**src/rtl/z_core_pkg.sv**
```systemverilog
// Shared types for the instruction/data memory arbiter.
// Holds the FSM state encoding, the owner encoding and the burst-length width.
package z_core_pkg;

    localparam int LEN_W = 4;

    typedef enum logic [1:0] {
        ST_IDLE  = 2'd0,
        ST_ISSUE = 2'd1,
        ST_WAIT  = 2'd2
    } state_e;

    typedef enum logic {
        OWN_I = 1'b0,
        OWN_D = 1'b1
    } owner_e;

endpackage

```
**src/rtl/z_core_mem_arbiter_if.sv**
```systemverilog
// Bus bundle between prefetcher, LSU, arbiter and the AXI master.
// slave: arbiter view (takes i_/d_ requests, drives m_ commands); master: environment view.
interface z_core_mem_arbiter_if
    import z_core_pkg::*;
#(
    parameter int ADDR_W = 32,
    parameter int DATA_W = 32
) ();
    localparam int STRB_W = DATA_W / 8;

    logic              i_req_valid;
    logic              i_req_ready;
    logic [ADDR_W-1:0] i_req_addr;
    logic [LEN_W-1:0]  i_req_len;
    logic              i_flush;
    logic              i_rsp_valid;
    logic              i_rsp_last;

    logic              d_req_valid;
    logic              d_req_ready;
    logic [ADDR_W-1:0] d_req_addr;
    logic              d_req_we;
    logic [DATA_W-1:0] d_req_wdata;
    logic [STRB_W-1:0] d_req_wstrb;
    logic              d_rsp_valid;

    logic [DATA_W-1:0] rsp_data;
    logic              rsp_err;

    logic              m_req_valid;
    logic              m_req_ready;
    logic [ADDR_W-1:0] m_req_addr;
    logic              m_req_we;
    logic [DATA_W-1:0] m_req_wdata;
    logic [STRB_W-1:0] m_req_wstrb;
    logic [LEN_W-1:0]  m_req_len;
    logic              m_rsp_valid;
    logic [DATA_W-1:0] m_rsp_data;
    logic              m_rsp_last;
    logic              m_rsp_err;

    modport slave (
        input  i_req_valid, i_req_addr, i_req_len, i_flush,
        output i_req_ready, i_rsp_valid, i_rsp_last,
        input  d_req_valid, d_req_addr, d_req_we, d_req_wdata, d_req_wstrb,
        output d_req_ready, d_rsp_valid,
        output rsp_data, rsp_err,
        output m_req_valid, m_req_addr, m_req_we, m_req_wdata,
        output m_req_wstrb, m_req_len,
        input  m_req_ready, m_rsp_valid, m_rsp_data, m_rsp_last, m_rsp_err
    );

    modport master (
        output i_req_valid, i_req_addr, i_req_len, i_flush,
        input  i_req_ready, i_rsp_valid, i_rsp_last,
        output d_req_valid, d_req_addr, d_req_we, d_req_wdata, d_req_wstrb,
        input  d_req_ready, d_rsp_valid,
        input  rsp_data, rsp_err,
        input  m_req_valid, m_req_addr, m_req_we, m_req_wdata,
        input  m_req_wstrb, m_req_len,
        output m_req_ready, m_rsp_valid, m_rsp_data, m_rsp_last, m_rsp_err
    );

endinterface

```
**src/rtl/z_core_rr_arb2.sv**
```systemverilog
// Two-way round-robin picker: req[0]=I, req[1]=D, last = 1 when D was served last.
// Ports: req (requests), last (previous winner), gnt (one-hot grant or zero).
module z_core_rr_arb2 (
    input  logic [1:0] req,
    input  logic       last,
    output logic [1:0] gnt
);

    // On contention the requester that did not win last time gets the slot.
    always_comb begin
        gnt = req;
        if (req == 2'b11) begin
            gnt = last ? 2'b01 : 2'b10;
        end
    end

endmodule

```
**src/rtl/z_core_mem_arbiter.sv**
```systemverilog
// Shares one AXI master between the instruction prefetcher and the LSU.
// Ports: clk, rstn (async active-low) and bus (slave modport with all request/response lines).
module z_core_mem_arbiter
    import z_core_pkg::*;
#(
    parameter int ADDR_W = 32,
    parameter int DATA_W = 32
) (
    input logic                 clk,
    input logic                 rstn,
    z_core_mem_arbiter_if.slave bus
);
    localparam int STRB_W = DATA_W / 8;

    state_e            state_q, state_d;
    owner_e            owner_q, owner_d;
    owner_e            last_owner_q, last_owner_d;
    logic              drop_q, drop_d;
    logic [ADDR_W-1:0] addr_q, addr_d;
    logic [LEN_W-1:0]  len_q, len_d;
    logic              we_q, we_d;
    logic [DATA_W-1:0] wdata_q, wdata_d;
    logic [STRB_W-1:0] wstrb_q, wstrb_d;

    logic [1:0]        cand;
    logic [1:0]        gnt;
    logic              i_rdy, d_rdy, m_vld;
    logic              i_vld, i_lst, d_vld;
    logic [DATA_W-1:0] r_data;
    logic              r_err;

    assign cand = {bus.d_req_valid, bus.i_req_valid & ~bus.i_flush};

    z_core_rr_arb2 u_rr (
        .req  (cand),
        .last (last_owner_q == OWN_D),
        .gnt  (gnt)
    );

    always_comb begin
        state_d      = state_q;
        owner_d      = owner_q;
        last_owner_d = last_owner_q;
        drop_d       = drop_q;
        addr_d       = addr_q;
        len_d        = len_q;
        we_d         = we_q;
        wdata_d      = wdata_q;
        wstrb_d      = wstrb_q;
        i_rdy        = 1'b0;
        d_rdy        = 1'b0;
        m_vld        = 1'b0;
        i_vld        = 1'b0;
        i_lst        = 1'b0;
        d_vld        = 1'b0;
        r_data       = '0;
        r_err        = 1'b0;

        unique case (state_q)
            ST_IDLE: begin
                drop_d = 1'b0;
                if (gnt[1]) begin
                    d_rdy   = 1'b1;
                    state_d = ST_ISSUE;
                    owner_d = OWN_D;
                    addr_d  = bus.d_req_addr;
                    len_d   = '0;
                    we_d    = bus.d_req_we;
                    wdata_d = bus.d_req_wdata;
                    wstrb_d = bus.d_req_wstrb;
                end else if (gnt[0]) begin
                    i_rdy   = 1'b1;
                    state_d = ST_ISSUE;
                    owner_d = OWN_I;
                    addr_d  = bus.i_req_addr;
                    len_d   = bus.i_req_len;
                    we_d    = 1'b0;
                    wdata_d = '0;
                    wstrb_d = '0;
                end
            end
            ST_ISSUE: begin
                m_vld = 1'b1;
                if (owner_q == OWN_I && bus.i_flush) drop_d = 1'b1;
                if (bus.m_req_ready) state_d = ST_WAIT;
            end
            ST_WAIT: begin
                if (owner_q == OWN_I && bus.i_flush) drop_d = 1'b1;
                if (bus.m_rsp_valid) begin
                    // A flush in the same cycle already suppresses this beat.
                    if (owner_q == OWN_I) begin
                        i_vld = ~drop_q & ~bus.i_flush;
                        i_lst = i_vld & bus.m_rsp_last;
                    end else begin
                        d_vld = 1'b1;
                    end
                    if (i_vld | d_vld) begin
                        r_data = bus.m_rsp_data;
                        r_err  = bus.m_rsp_err;
                    end
                    if (bus.m_rsp_last) begin
                        state_d      = ST_IDLE;
                        last_owner_d = owner_q;
                        drop_d       = 1'b0;
                    end
                end
            end
            default: state_d = ST_IDLE;
        endcase
    end

    always_ff @(posedge clk or negedge rstn) begin
        if (!rstn) begin
            state_q      <= ST_IDLE;
            owner_q      <= OWN_I;
            last_owner_q <= OWN_I;
            drop_q       <= 1'b0;
            addr_q       <= '0;
            len_q        <= '0;
            we_q         <= 1'b0;
            wdata_q      <= '0;
            wstrb_q      <= '0;
        end else begin
            state_q      <= state_d;
            owner_q      <= owner_d;
            last_owner_q <= last_owner_d;
            drop_q       <= drop_d;
            addr_q       <= addr_d;
            len_q        <= len_d;
            we_q         <= we_d;
            wdata_q      <= wdata_d;
            wstrb_q      <= wstrb_d;
        end
    end

    // Readies are combinational from live inputs, so gate them while in reset.
    assign bus.i_req_ready = i_rdy & rstn;
    assign bus.d_req_ready = d_rdy & rstn;
    assign bus.i_rsp_valid = i_vld;
    assign bus.i_rsp_last  = i_lst;
    assign bus.d_rsp_valid = d_vld;
    assign bus.rsp_data    = r_data;
    assign bus.rsp_err     = r_err;
    assign bus.m_req_valid = m_vld;
    assign bus.m_req_addr  = addr_q;
    assign bus.m_req_len   = len_q;
    assign bus.m_req_we    = we_q;
    assign bus.m_req_wdata = wdata_q;
    assign bus.m_req_wstrb = wstrb_q;

endmodule

```
**src/flat_wrapper.sv**
```systemverilog
// flat-port wrapper written by rule: the top's interface ports become plain ports
module z_core_mem_arbiter_flat import z_core_pkg::*;
#(
    parameter int ADDR_W = 32,
    parameter int DATA_W = 32
)
  (clk, rstn, bus_i_req_valid, bus_i_req_addr, bus_i_req_len, bus_i_flush, bus_i_req_ready, bus_i_rsp_valid, bus_i_rsp_last, bus_d_req_valid, bus_d_req_addr, bus_d_req_we, bus_d_req_wdata, bus_d_req_wstrb, bus_d_req_ready, bus_d_rsp_valid, bus_rsp_data, bus_rsp_err, bus_m_req_valid, bus_m_req_addr, bus_m_req_we, bus_m_req_wdata, bus_m_req_wstrb, bus_m_req_len, bus_m_req_ready, bus_m_rsp_valid, bus_m_rsp_data, bus_m_rsp_last, bus_m_rsp_err);
  z_core_mem_arbiter_if #(.ADDR_W(ADDR_W), .DATA_W(DATA_W)) bus_i ();
  input logic clk;
  input logic rstn;
  input wire logic [$bits(bus_i.i_req_valid)-1:0] bus_i_req_valid;
  input wire logic [$bits(bus_i.i_req_addr)-1:0] bus_i_req_addr;
  input wire logic [$bits(bus_i.i_req_len)-1:0] bus_i_req_len;
  input wire logic [$bits(bus_i.i_flush)-1:0] bus_i_flush;
  output wire logic [$bits(bus_i.i_req_ready)-1:0] bus_i_req_ready;
  output wire logic [$bits(bus_i.i_rsp_valid)-1:0] bus_i_rsp_valid;
  output wire logic [$bits(bus_i.i_rsp_last)-1:0] bus_i_rsp_last;
  input wire logic [$bits(bus_i.d_req_valid)-1:0] bus_d_req_valid;
  input wire logic [$bits(bus_i.d_req_addr)-1:0] bus_d_req_addr;
  input wire logic [$bits(bus_i.d_req_we)-1:0] bus_d_req_we;
  input wire logic [$bits(bus_i.d_req_wdata)-1:0] bus_d_req_wdata;
  input wire logic [$bits(bus_i.d_req_wstrb)-1:0] bus_d_req_wstrb;
  output wire logic [$bits(bus_i.d_req_ready)-1:0] bus_d_req_ready;
  output wire logic [$bits(bus_i.d_rsp_valid)-1:0] bus_d_rsp_valid;
  output wire logic [$bits(bus_i.rsp_data)-1:0] bus_rsp_data;
  output wire logic [$bits(bus_i.rsp_err)-1:0] bus_rsp_err;
  output wire logic [$bits(bus_i.m_req_valid)-1:0] bus_m_req_valid;
  output wire logic [$bits(bus_i.m_req_addr)-1:0] bus_m_req_addr;
  output wire logic [$bits(bus_i.m_req_we)-1:0] bus_m_req_we;
  output wire logic [$bits(bus_i.m_req_wdata)-1:0] bus_m_req_wdata;
  output wire logic [$bits(bus_i.m_req_wstrb)-1:0] bus_m_req_wstrb;
  output wire logic [$bits(bus_i.m_req_len)-1:0] bus_m_req_len;
  input wire logic [$bits(bus_i.m_req_ready)-1:0] bus_m_req_ready;
  input wire logic [$bits(bus_i.m_rsp_valid)-1:0] bus_m_rsp_valid;
  input wire logic [$bits(bus_i.m_rsp_data)-1:0] bus_m_rsp_data;
  input wire logic [$bits(bus_i.m_rsp_last)-1:0] bus_m_rsp_last;
  input wire logic [$bits(bus_i.m_rsp_err)-1:0] bus_m_rsp_err;
  assign bus_i.i_req_valid = bus_i_req_valid;
  assign bus_i.i_req_addr = bus_i_req_addr;
  assign bus_i.i_req_len = bus_i_req_len;
  assign bus_i.i_flush = bus_i_flush;
  assign bus_i_req_ready = bus_i.i_req_ready;
  assign bus_i_rsp_valid = bus_i.i_rsp_valid;
  assign bus_i_rsp_last = bus_i.i_rsp_last;
  assign bus_i.d_req_valid = bus_d_req_valid;
  assign bus_i.d_req_addr = bus_d_req_addr;
  assign bus_i.d_req_we = bus_d_req_we;
  assign bus_i.d_req_wdata = bus_d_req_wdata;
  assign bus_i.d_req_wstrb = bus_d_req_wstrb;
  assign bus_d_req_ready = bus_i.d_req_ready;
  assign bus_d_rsp_valid = bus_i.d_rsp_valid;
  assign bus_rsp_data = bus_i.rsp_data;
  assign bus_rsp_err = bus_i.rsp_err;
  assign bus_m_req_valid = bus_i.m_req_valid;
  assign bus_m_req_addr = bus_i.m_req_addr;
  assign bus_m_req_we = bus_i.m_req_we;
  assign bus_m_req_wdata = bus_i.m_req_wdata;
  assign bus_m_req_wstrb = bus_i.m_req_wstrb;
  assign bus_m_req_len = bus_i.m_req_len;
  assign bus_i.m_req_ready = bus_m_req_ready;
  assign bus_i.m_rsp_valid = bus_m_rsp_valid;
  assign bus_i.m_rsp_data = bus_m_rsp_data;
  assign bus_i.m_rsp_last = bus_m_rsp_last;
  assign bus_i.m_rsp_err = bus_m_rsp_err;
  z_core_mem_arbiter #(.ADDR_W(ADDR_W), .DATA_W(DATA_W)) u_core (.clk(clk), .rstn(rstn), .bus(bus_i));
endmodule
```
**config.mk**
```make
export PLATFORM = asap7
export DESIGN_NAME = z_core_mem_arbiter_flat
export DESIGN_NICKNAME = d
export VERILOG_FILES = /design/src/rtl/z_core_pkg.sv /design/src/rtl/z_core_mem_arbiter_if.sv /design/src/rtl/z_core_rr_arb2.sv /design/src/rtl/z_core_mem_arbiter.sv /design/src/flat_wrapper.sv
export SDC_FILE = /design/constraint.sdc
export NUM_CORES = 1
export LEC_CHECK = 0
export BUFFER_PORTS_ARGS = -buffer_cell BUFx2_ASAP7_75t_R
export CAP_MARGIN = 20
export CORE_MARGIN = 1.5
export CORE_UTILIZATION = 37
export CORNER = BC
export DETAILED_ROUTE_END_ITERATION = 6
export GPL_ROUTABILITY_DRIVEN = 0
export PLACE_DENSITY = 0.7
export SLEW_MARGIN = 10
export SYNTH_ARGS = -nofsm -noshare
export SYNTH_HDL_FRONTEND = slang
export SYNTH_SLANG_ARGS = --single-unit
export TNS_END_PERCENT = 100
```
**constraint.sdc**
```tcl
# times in ps, capacitances in fF
create_clock -name clk -period 237 [get_ports clk]
set_clock_uncertainty 15 [all_clocks]
set_input_delay 47.4 -clock clk [delete_from_list [all_inputs] [get_ports clk]]
set_output_delay 47.4 -clock clk [all_outputs]
set_load 2 [all_outputs]
```
==> results of run 1 <==
-- per-layer routing --
| layer | global-route usage [%] | part of all wire [%] | up-vias |
|---|---|---|---|
| M1 | - | - | 1904 |
| M2 | 18.2 | 31 | 2687 |
| M3 | 17.5 | 45 | 532 |
| M4 | 4.56 | 13 | 180 |
| M5 | 5.33 | 10 | 3 |
| M6 | 0 | 0 | 2 |
| M7 | 0 | 0 | - |
-- flip-flops by register name, summed over array words and instances, names as in the netlist --
register and count:
u_core.owner_q 1, u_core.bus.m_req_addr 32, u_core.last_owner_q 1, u_core.bus.m_req_wdata 32
u_core.bus.m_req_len 4, u_core.bus.m_req_we 1, u_core.bus.m_req_wstrb 4, u_core.drop_q 1
u_core.state_q 2
-- final timing paths --
path / startpoint / endpoint / slack, ps / cells after the start
worst max-delay path: u_core.state_q[1]$_DFFE_PN0P_ / bus_rsp_data[8] / -11 / 5
worst min-delay path: bus_d_req_addr[18] / u_core.bus.m_req_addr[18]$_DFFE_PN0P_ / 2 / 2
worst max register to register: u_core.state_q[1]$_DFFE_PN0P_ / u_core.bus.m_req_addr[5]$_DFFE_PN0P_ / 12 / 6
worst min register to register: u_core.last_owner_q$_DFFE_PN0P_ / u_core.last_owner_q$_DFFE_PN0P_ / 30 / 1
max in group asynchronous: rstn / u_core.bus.m_req_len[0]$_DFFE_PN0P_ / 169 / 2
min in group asynchronous: rstn / u_core.bus.m_req_addr[20]$_DFFE_PN0P_ / 13 / 2
-- cell usage after synthesis --
cell / number
OA211x2: 1
AO21x1: 2
TIEHIx1: 1
INVx1: 78
AND4x1: 1
AND2x2: 3
AND3x1: 36
BUFx3: 6
AND4x2: 1
OA22x2: 1
OAI21x1: 1
AOI211x1: 1
AND3x2: 1
AO222x2: 32
BUFx2: 10
BUFx6f: 9
INVx2: 2
NAND2x1: 2
AO22x2: 10
AOI21x1: 4
AND2x4: 2
AO32x1: 4
OR3x1: 1
AO22x1: 28
DFFASRHQNx1: 78
-- per-stage QoR --
| step | TNS (ps) | hold slack [ps] | instances | setup slack [ps] | cell area, sq um |
|---|---|---|---|---|---|
| 3_3_place_gp | 0 | 28.7 | 719 | 20.5 | 75.4 |
| 5_1_grt | -522 | 0.00797 | 840 | -17.1 | 85.8 |
| 4_1_cts | -287 | 0.162 | 811 | -9.70 | 83.3 |
| 2_1_floorplan | 0 | 15.5 | 392 | 28.3 | 55.8 |
| 3_5_place_dp | 0 | 29.3 | 719 | 18.8 | 75.4 |
| 6_report | -274 | 2.40 | 840 | -10.6 | 85.8 |
-- cell type report --
class | instances | area (sq um)
clock inverters | 1 | 0.102
fillers | 665 | 52.1
tie cells | 78 | 3.41
multi-input cells | 131 | 16.9
well taps | 86 | 2.51
flip-flops and latches | 78 | 29.6
clock buffers | 14 | 1.87
repair buffers | 372 | 28.0
inverters | 80 | 3.53
-- repair_timing --
action | in CTS | in global routing
setup endpoints to repair | 36 | 38
setup buffers | 2 | 3
pin swaps | 1 | 1
gates cloned | 1 | 0
hold endpoints to repair | 74 | 26
hold buffers | 74 | 26
resized for setup | 8 | 18
-- cell families (layout without fill, tap and decap cells) --
group,count (synthesis),after routing
other,1,78
AOI/OAI and AO/OA,84,84
and+or+nand+nor,47,47
DFF,78,78
buffers and inverters,105,467
-- worst max-delay path, delay by kind of cell (launching register included) --
family                 cells  cell delay, ps
DFF                        1              44
buffers and inverters      3              47
and+or+nand+nor            2              44
-- power by group through the flow --
stage | Sequential [mW] | Clock [mW] | Combinational (mW)
4_1_cts | 0.865 | 0.373 | 1.23
6_report | 0.865 | 0.369 | 1.26
2_1_floorplan | 0.872 | 0 | 0.817
3_5_place_dp | 0.880 | 0 | 1.18
5_1_grt | 0.874 | 0.386 | 1.32
3_3_place_gp | 0.877 | 0 | 1.17
==> results.md, run 1 <==
* CP arrival at 185 ps
* Worst Setup Slack, final at -10.6 ps
* Largest family of logic cells by synthesized area: compound AO/OA/AOI/OAI gates
* Final slew viol count at 0
* # diodes at 0
* Crit Path Max Fanout at 17
* Starting DRC count in detailed routing at 119
* Max Cap Violations at 0
* Layout cell share with drive strength beyond 1 at 58.5%
* Clock root cell: BUFx4
* First-pass DRT Iterations at 4
* Power per cell area at 29000 mW/mm^2
* Tmin final at 248 ps
* RSZ-0062 raised after global routing: yes
* CTS tree: built
* Syn_area_per_cell at 0.166 sq um
* Endpoint type of the worst setup path: output pin
* Fmax achieved at 4.04 GHz
* Post-synthesis adder-cell area fraction at 0%
* Core Region at 138 sq um
* Most frequent cells in the layout: BUFx2, INVx1, DFFASRHQNx1, TIEHIx1, AND3x1
* Final net count at 896
* Top cells by area, synth: DFFASRHQNx1, AO222x2, AO22x1
* Vias in the first global route at 4858
* Max transition margin at 70.9%
* WP data required at 175 ps
* Num Clock Sinks at 78
* Leakage power at 39.4 nW
* Most common cell after layout, fill and taps aside: BUFx2
* #FFs+latches synth at 78
* Final period util at 104%
* Routed length on M4 at 237 microns
* Die ar. at 222 sq um
* Status: finished, violations left
* Worst-Skew Late Latency at 47 ps
* Overall routing resource usage at 9.21%
* Part of the power in combinational logic at 50.5%
* Row cnt at 43
* Area grow syn2layout at 63.9%
* DRC violations left at 0
* Largest net degree at the start of global routing at 48
* Fin util at 62.2%
* Final setup vio count at 35
* Total grt overflow at 0
* Cell count after synthesis at 315
* Post-Syn Area at 52.4 sq um
* Failing checks: setup timing
* Vias per inst at 6.32
* M3 wire len at 808 microns
* Final hold violations at 0
* Compound-Gate Fraction of Synth Area at 23.7%
* Vias post-DR at 5308
* Clock Power Share at 14.8%
* Avg WL per Cell at 2.13 microns
* PnR Total Power at 2.49 mW
* M2 WL at 561 microns
* Port buffer count at 257
* TritonCTS buffer count at 9
* IO Count at 258
* Post-synth top area share at 56.4%
* Worst vdd ir at 9.45 mV
* Hold WC Path Type: input port to flop
* Clock Tree Buf Depth at 2
* Slew @ Worst Pin at 93.1 ps
* Clock-pin slew on the worst setup and hold paths at 17 ps
* Cell variety after synth at 25
* Net Sw Power at 876 uW
* Post-synthesis xor/xnor area fraction at 0%
* Critical path cell sequence: INVx1 -> AND3x4 -> BUFx6f -> AND3x1 -> BUFx2
* Synth area leader: DFFASRHQNx1
* First-pass GRT wire length at 2.64 mm
* Slowest stage delay, CP at 44 ps
* DP Wirelength at 1.31 mm
* Starting Density at 38.0%
* Die H at 14.9 microns
* CP max-delay cell: DFFASRHQNx1
* CP startpoint kind: flop
* Drt total wl at 1.79 mm
* Post-synthesis sequential area ratio at 56.4%
* Total of warnings raised by yosys at 1
* Internal at 1.62 mW
* Switching Fraction at 35.1%
* Chip width at 14.9 microns
* Detail Route Antenna Nets at 0
* Setup Crit Path Kind: flop to output pin
* Post-synthesis simple-gate area fraction at 8.18%
* H-tree Lvls at 3
* Seq pwr share at 34.7%
Note: power is estimated with default switching activity, not from simulation.
==> run 2: changes to the inputs <==
BUFFER_PORTS_ARGS = -buffer_cell BUFx3_ASAP7_75t_R   (was -buffer_cell BUFx2_ASAP7_75t_R)
SETUP_SLACK_MARGIN = 10.0   (was unset)
clock period = 290 ps   (was 237 ps; I/O delays follow)
==> run 2 against run 1 <==
Net effect: critical path depth unchanged; wire length down 7.7%; utilization is 3.4 points lower; the run now ends clean; largest cell class unchanged.
==> results.md, run 2 (synthesized netlist as in run 1, its figures left out) <==
* Status: finished clean
* Layout Cells excl Fill at 739
* Vias in the first global route at 4588
* Worst hold slack at 4.09 ps
* Endpoint type of the worst setup path: output pin
* Clock root cell: BUFx4
* First-pass DRT Iterations at 4
* Fmax achieved at 3.69 GHz
* Worst-Skew Late Latency at 47 ps
* RSZ-0062 raised after global routing: no
* Final period util at 93.6%
* Final net count at 794
* Vias post-DR at 4806
* Avg WL per Cell at 2.23 microns
* H-tree Lvls at 3
* Max transition margin at 63.1%
* TritonCTS buffer count at 9
* Area grow syn2layout at 55.1%
* FF-to-FF End: u_core.bus.m_req_wdata[22]$_DFFE_PN0P_
* CTS tree: built
* Slew @ Worst Pin at 118 ps
* Reg2reg path depth at 5
* Setup TNS at 0 ps
* Chip width at 14.9 microns
* Row cnt at 43
* DRC violations left at 0
* CP arrival at 198 ps
* Total grt overflow at 0
* IO Count at 258
* Drt total wl at 1.65 mm
* Core Region at 138 sq um
* Leakage power at 39.4 nW
* Power per cell area at 25200 mW/mm^2
* Final setup vio count at 0
* Crit path to: bus_rsp_data[7]
* Tmin final at 271 ps
* DP Wirelength at 1.34 mm
* Crit Path Max Fanout at 33
* Vias per inst at 6.50
* Starting DRC count in detailed routing at 69
* Reg-to-reg slack, setup at 66 ps
* # diodes at 0
* Final hold violations at 0
* Port buffer count at 257
* Worst vdd ir at 7.74 mV
* Detail Route Antenna Nets at 0
* Pre-CTS WS at 42.1 ps
* Overall routing resource usage at 8.81%
* Most common cell after layout, fill and taps aside: BUFx3
* Worst Setup Slack, final at 18.7 ps
* Num Clock Sinks at 78
* Largest net degree at the start of global routing at 51
* First-pass GRT wire length at 2.51 mm
* Die H at 14.9 microns
* Die ar. at 222 sq um
* WP data required at 217 ps
* Starting Density at 38.0%
* Setup Crit Path Kind: flop to output pin
* Most frequent cells in the layout: BUFx3, INVx1, DFFASRHQNx1, TIEHIx1, AND3x1
* Clock Tree Buf Depth at 2
* CP startpoint kind: flop
* Layout cell share with drive strength beyond 1 at 52.1%
* DP Cell Count at 718
* Crit Reg-Reg Startpoint: u_core.state_q[1]$_DFFE_PN0P_
* Max Cap Violations at 0
* Clock-pin slew on the worst setup and hold paths at 19 ps
* CP Launch Point: u_core.owner_q$_DFFE_PN0P_
* Fillers at 725
* Final slew viol count at 0
* Hold WC Path Type: input port to flop
## run 2: changes by cell type in the layout (fill, tap and decap cells not counted), moves of 2 or more
cell / change
BUFx6f: -3
BUFx2: -337
BUFx3: +238
BUFx12: -2
INVx4: +2
## run 2: worst min path at each step
stage,start,to,cells after the start
global placement,u_core.last_owner_q$_DFFE_PN0P_,u_core.last_owner_q$_DFFE_PN0P_,1
finish,bus_d_req_wdata[23],u_core.bus.m_req_wdata[23]$_DFFE_PN0P_,2
detailed placement,u_core.last_owner_q$_DFFE_PN0P_,u_core.last_owner_q$_DFFE_PN0P_,1
global route,bus_d_req_wdata[23],u_core.bus.m_req_wdata[23]$_DFFE_PN0P_,2
CTS,bus_d_req_wdata[23],u_core.bus.m_req_wdata[23]$_DFFE_PN0P_,2
floorplan,rstn,u_core.bus.m_req_addr[0]$_DFFE_PN0P_,0
## run 2: layout make-up
class	instances	area (sq um)	area share, %
clock buffers	12	1.40	1.72
clock inverters	4	0.350	0.431
inverters	80	3.53	4.34
multi-input cells	131	16.7	20.6
flip-flops and latches	78	29.6	36.4
well taps	86	2.51	3.09
tie cells	78	3.41	4.20
repair buffers	270	23.8	29.3
## run 2: per-stage QoR
stage               cell area [sq um]  util, %  total power [mW]
floorplan                        55.8        -              1.38
global placement                 78.9     57.2              1.77
detailed placement               78.9     57.2              1.78
CTS                              80.9     58.7              2.05
global route                     81.2     58.9              2.12
finish                           81.2     58.9              2.05
## run 2: metal layers
| metal | global-route usage, % | vias up | wire (microns) |
|---|---|---|---|
| M7 | 0 | - | 0 |
| M6 | 0 | 0 | 0 |
| M5 | 6.02 | 0 | 185 |
| M4 | 5.86 | 174 | 231 |
| M3 | 15.3 | 420 | 703 |
| M2 | 16.9 | 2511 | 529 |
| M1 | - | 1701 | - |
## run 2: worst max-delay path, stage by stage, from the launching register on
cell,delay [ps]
DFFASRHQNx1,49
INVx1,12
AO21x1,13
BUFx3,31
AND3x1,23
BUFx3,15
## run 2: report_power, final
part           total, mW  leakage (nW)  internal (mW)  switching (mW)
Combinational       1.07          29.3          0.563           0.507
Sequential         0.706          8.76          0.643          0.0629
Clock              0.269          1.37          0.126           0.144
## run 2: repair_timing
item                                    CTS  global route
hold endpoints to repair                 10             0
setup buffers                             1             2
gates resized for setup                   1             4
endpoints found under the setup margin   34            34
hold buffers                              2             0
==> run 3: changes to the inputs <==
RECOVER_POWER = 100   (was unset)
==> run 3 against run 2 <==
Net effect: register-to-register slack got worse by 48 ps; critical path type unchanged; setup slack got worse by 2.4 ps; maximum frequency decreased by 0.89%; final area decreased by 2.4%; largest cell class unchanged; clock-buffer cell count unchanged; sequential power about the same; utilization decreased by 1.4 points.
==> results.md, run 3 (synthesized netlist as in run 1, its figures left out) <==
* Vias per inst at 6.44
* Max Cap Violations at 0
* HP Start: bus_d_req_wdata[23]
* Num Clock Sinks at 78
* Worst Hold End: u_core.bus.m_req_wdata[23]$_DFFE_PN0P_
* Drt total wl at 1.65 mm
* Core Region at 138 sq um
* CP startpoint kind: flop
* Most common cell after layout, fill and taps aside: BUFx3
* DP Wirelength at 1.34 mm
* Power per cell area at 24700 mW/mm^2
* WP data required at 217 ps
* TritonCTS buffer count at 9
* Die ar. at 222 sq um
* Total grt overflow at 0
* First-pass DRT Iterations at 4
* Clock root cell: BUFx4
* Routed length on M4 at 233 microns
* Final period util at 94.4%
* Clock Tree Buf Depth at 2
* Max transition margin at 54.6%
* Setup TNS at 0 ps
* Detail Route Antenna Nets at 0
* Largest net degree at the start of global routing at 51
* Worst-Skew Late Latency at 47 ps
* Most frequent cells in the layout: BUFx3, BUFx2, INVx1, DFFASRHQNx1, TIEHIx1
* Chip width at 14.9 microns
* M3 wire len at 710 microns
* Post-route design area at 79.3 sq um
* Fillers at 801
* Crit Path Max Fanout at 34
* Hold WC Path Type: input port to flop
* RSZ-0062 raised after global routing: no
* Pre-CTS WS at 42.1 ps
* Fmax achieved at 3.65 GHz
* Avg WL per Cell at 2.24 microns
* Clock-pin slew on the worst setup and hold paths at 19 ps
* Leakage power at 36.0 nW
* CP arrival at 201 ps
* Worst vdd ir at 7.54 mV
* CP Launch Point: u_core.state_q[1]$_DFFE_PN0P_
* Final net count at 794
* First-pass GRT wire length at 2.51 mm
* Final slew viol count at 0
* PnR Total Power at 1.96 mW
* Crit Reg-Reg Startpoint: u_core.state_q[1]$_DFFE_PN0P_
* Starting DRC count in detailed routing at 67
* CTS tree: built
* Hold Crit Depth at 2
* Endpoint type of the worst setup path: output pin
* Setup Crit Path Kind: flop to output pin
* Reg-to-reg slack, setup at 18 ps
* FF-to-FF End: u_core.bus.m_req_addr[19]$_DFFE_PN0P_
* IO Count at 258
* Vias in the first global route at 4588
* Area grow syn2layout at 51.4%
* Final hold violations at 0
* Die H at 14.9 microns
* Layout cell share with drive strength beyond 1 at 51.5%
* DRC violations left at 0
* Tmin final at 274 ps
* Port buffer count at 257
* # diodes at 0
* Placed Instance Area at 78.9 sq um
* Worst Setup Slack, final at 16.3 ps
* Final setup vio count at 0
* Starting Density at 38.0%
* Overall routing resource usage at 8.81%
* Reg2reg path depth at 5
* Status: finished clean
* Row cnt at 43
* Slew @ Worst Pin at 145 ps
* Fin util at 57.5%
* H-tree Lvls at 3
* Vias post-DR at 4762
* Max layer used: M5
* M2 WL at 532 microns
-- run 3: changes by cell type in the layout (fill, tap and decap cells not counted), moves of 2 or more --
| cell | change |
|---|---|
| AND3x1 | +2 |
| AO22x2 | -2 |
| BUFx3 | -119 |
| AO22x1 | +2 |
| BUFx2 | +120 |
| AND3x2 | -2 |
-- run 3: how the worst max path moves through the flow --
stage / to / slack [ps] / depth (start not counted)
finish: bus_rsp_data[25] / 16 / 5
global route: u_core.bus.m_req_addr[16]$_DFFE_PN0P_ / 7 / 5
CTS: bus_rsp_data[25] / 12 / 5
detailed placement: bus_rsp_data[25] / 42 / 5
global placement: bus_rsp_data[24] / 44 / 5
floorplan: bus_i_rsp_last / 71 / 5
-- run 3: area by class of cell --
class                   count  area, sq um  area share [%]
repair buffers            270         22.0            27.7
clock inverters             4        0.350           0.441
tie cells                  78         3.41            4.30
flip-flops and latches     78         29.6            37.3
inverters                  80         3.53            4.45
multi-input cells         131         16.6            20.9
clock buffers              12         1.40            1.77
well taps                  86         2.51            3.16
-- run 3: stage by stage --
stage	instances	hold slack [ps]
2_1_floorplan	392	26.1
3_3_place_gp	718	28.5
3_5_place_dp	718	29.1
4_1_cts	737	3.00
5_1_grt	739	0.0440
6_report	739	4.26
-- run 3: what timing repair did --
item / 4_1_cts / 5_1_grt
hold buffers: 2 / 0
setup buffers: 1 / 2
endpoints found under the setup margin: 34 / 34
hold endpoints to repair: 10 / 0
gates resized for setup: 1 / 4
-- run 3: power by group --
group	switching [mW]	internal [mW]	leakage, nW
clock	0.144	0.126	1.37
sequential	0.0622	0.643	8.76
combinational	0.498	0.482	25.9
total	0.704	1.25	36.0
-- run 3: layer usage --
metal	track usage [%]	vias up
M4	5.86	176
M7	0	-
M3	15.3	419
M2	16.9	2466
M5	6.02	0
M1	-	1701
M6	0	0
-- run 3: worst max-delay path: stages, from the launching register on --
cell and delay, ps:
DFFASRHQNx1 45, INVx1 11, AND3x1 28, BUFx10 26, AND3x1 21, BUFx2 16
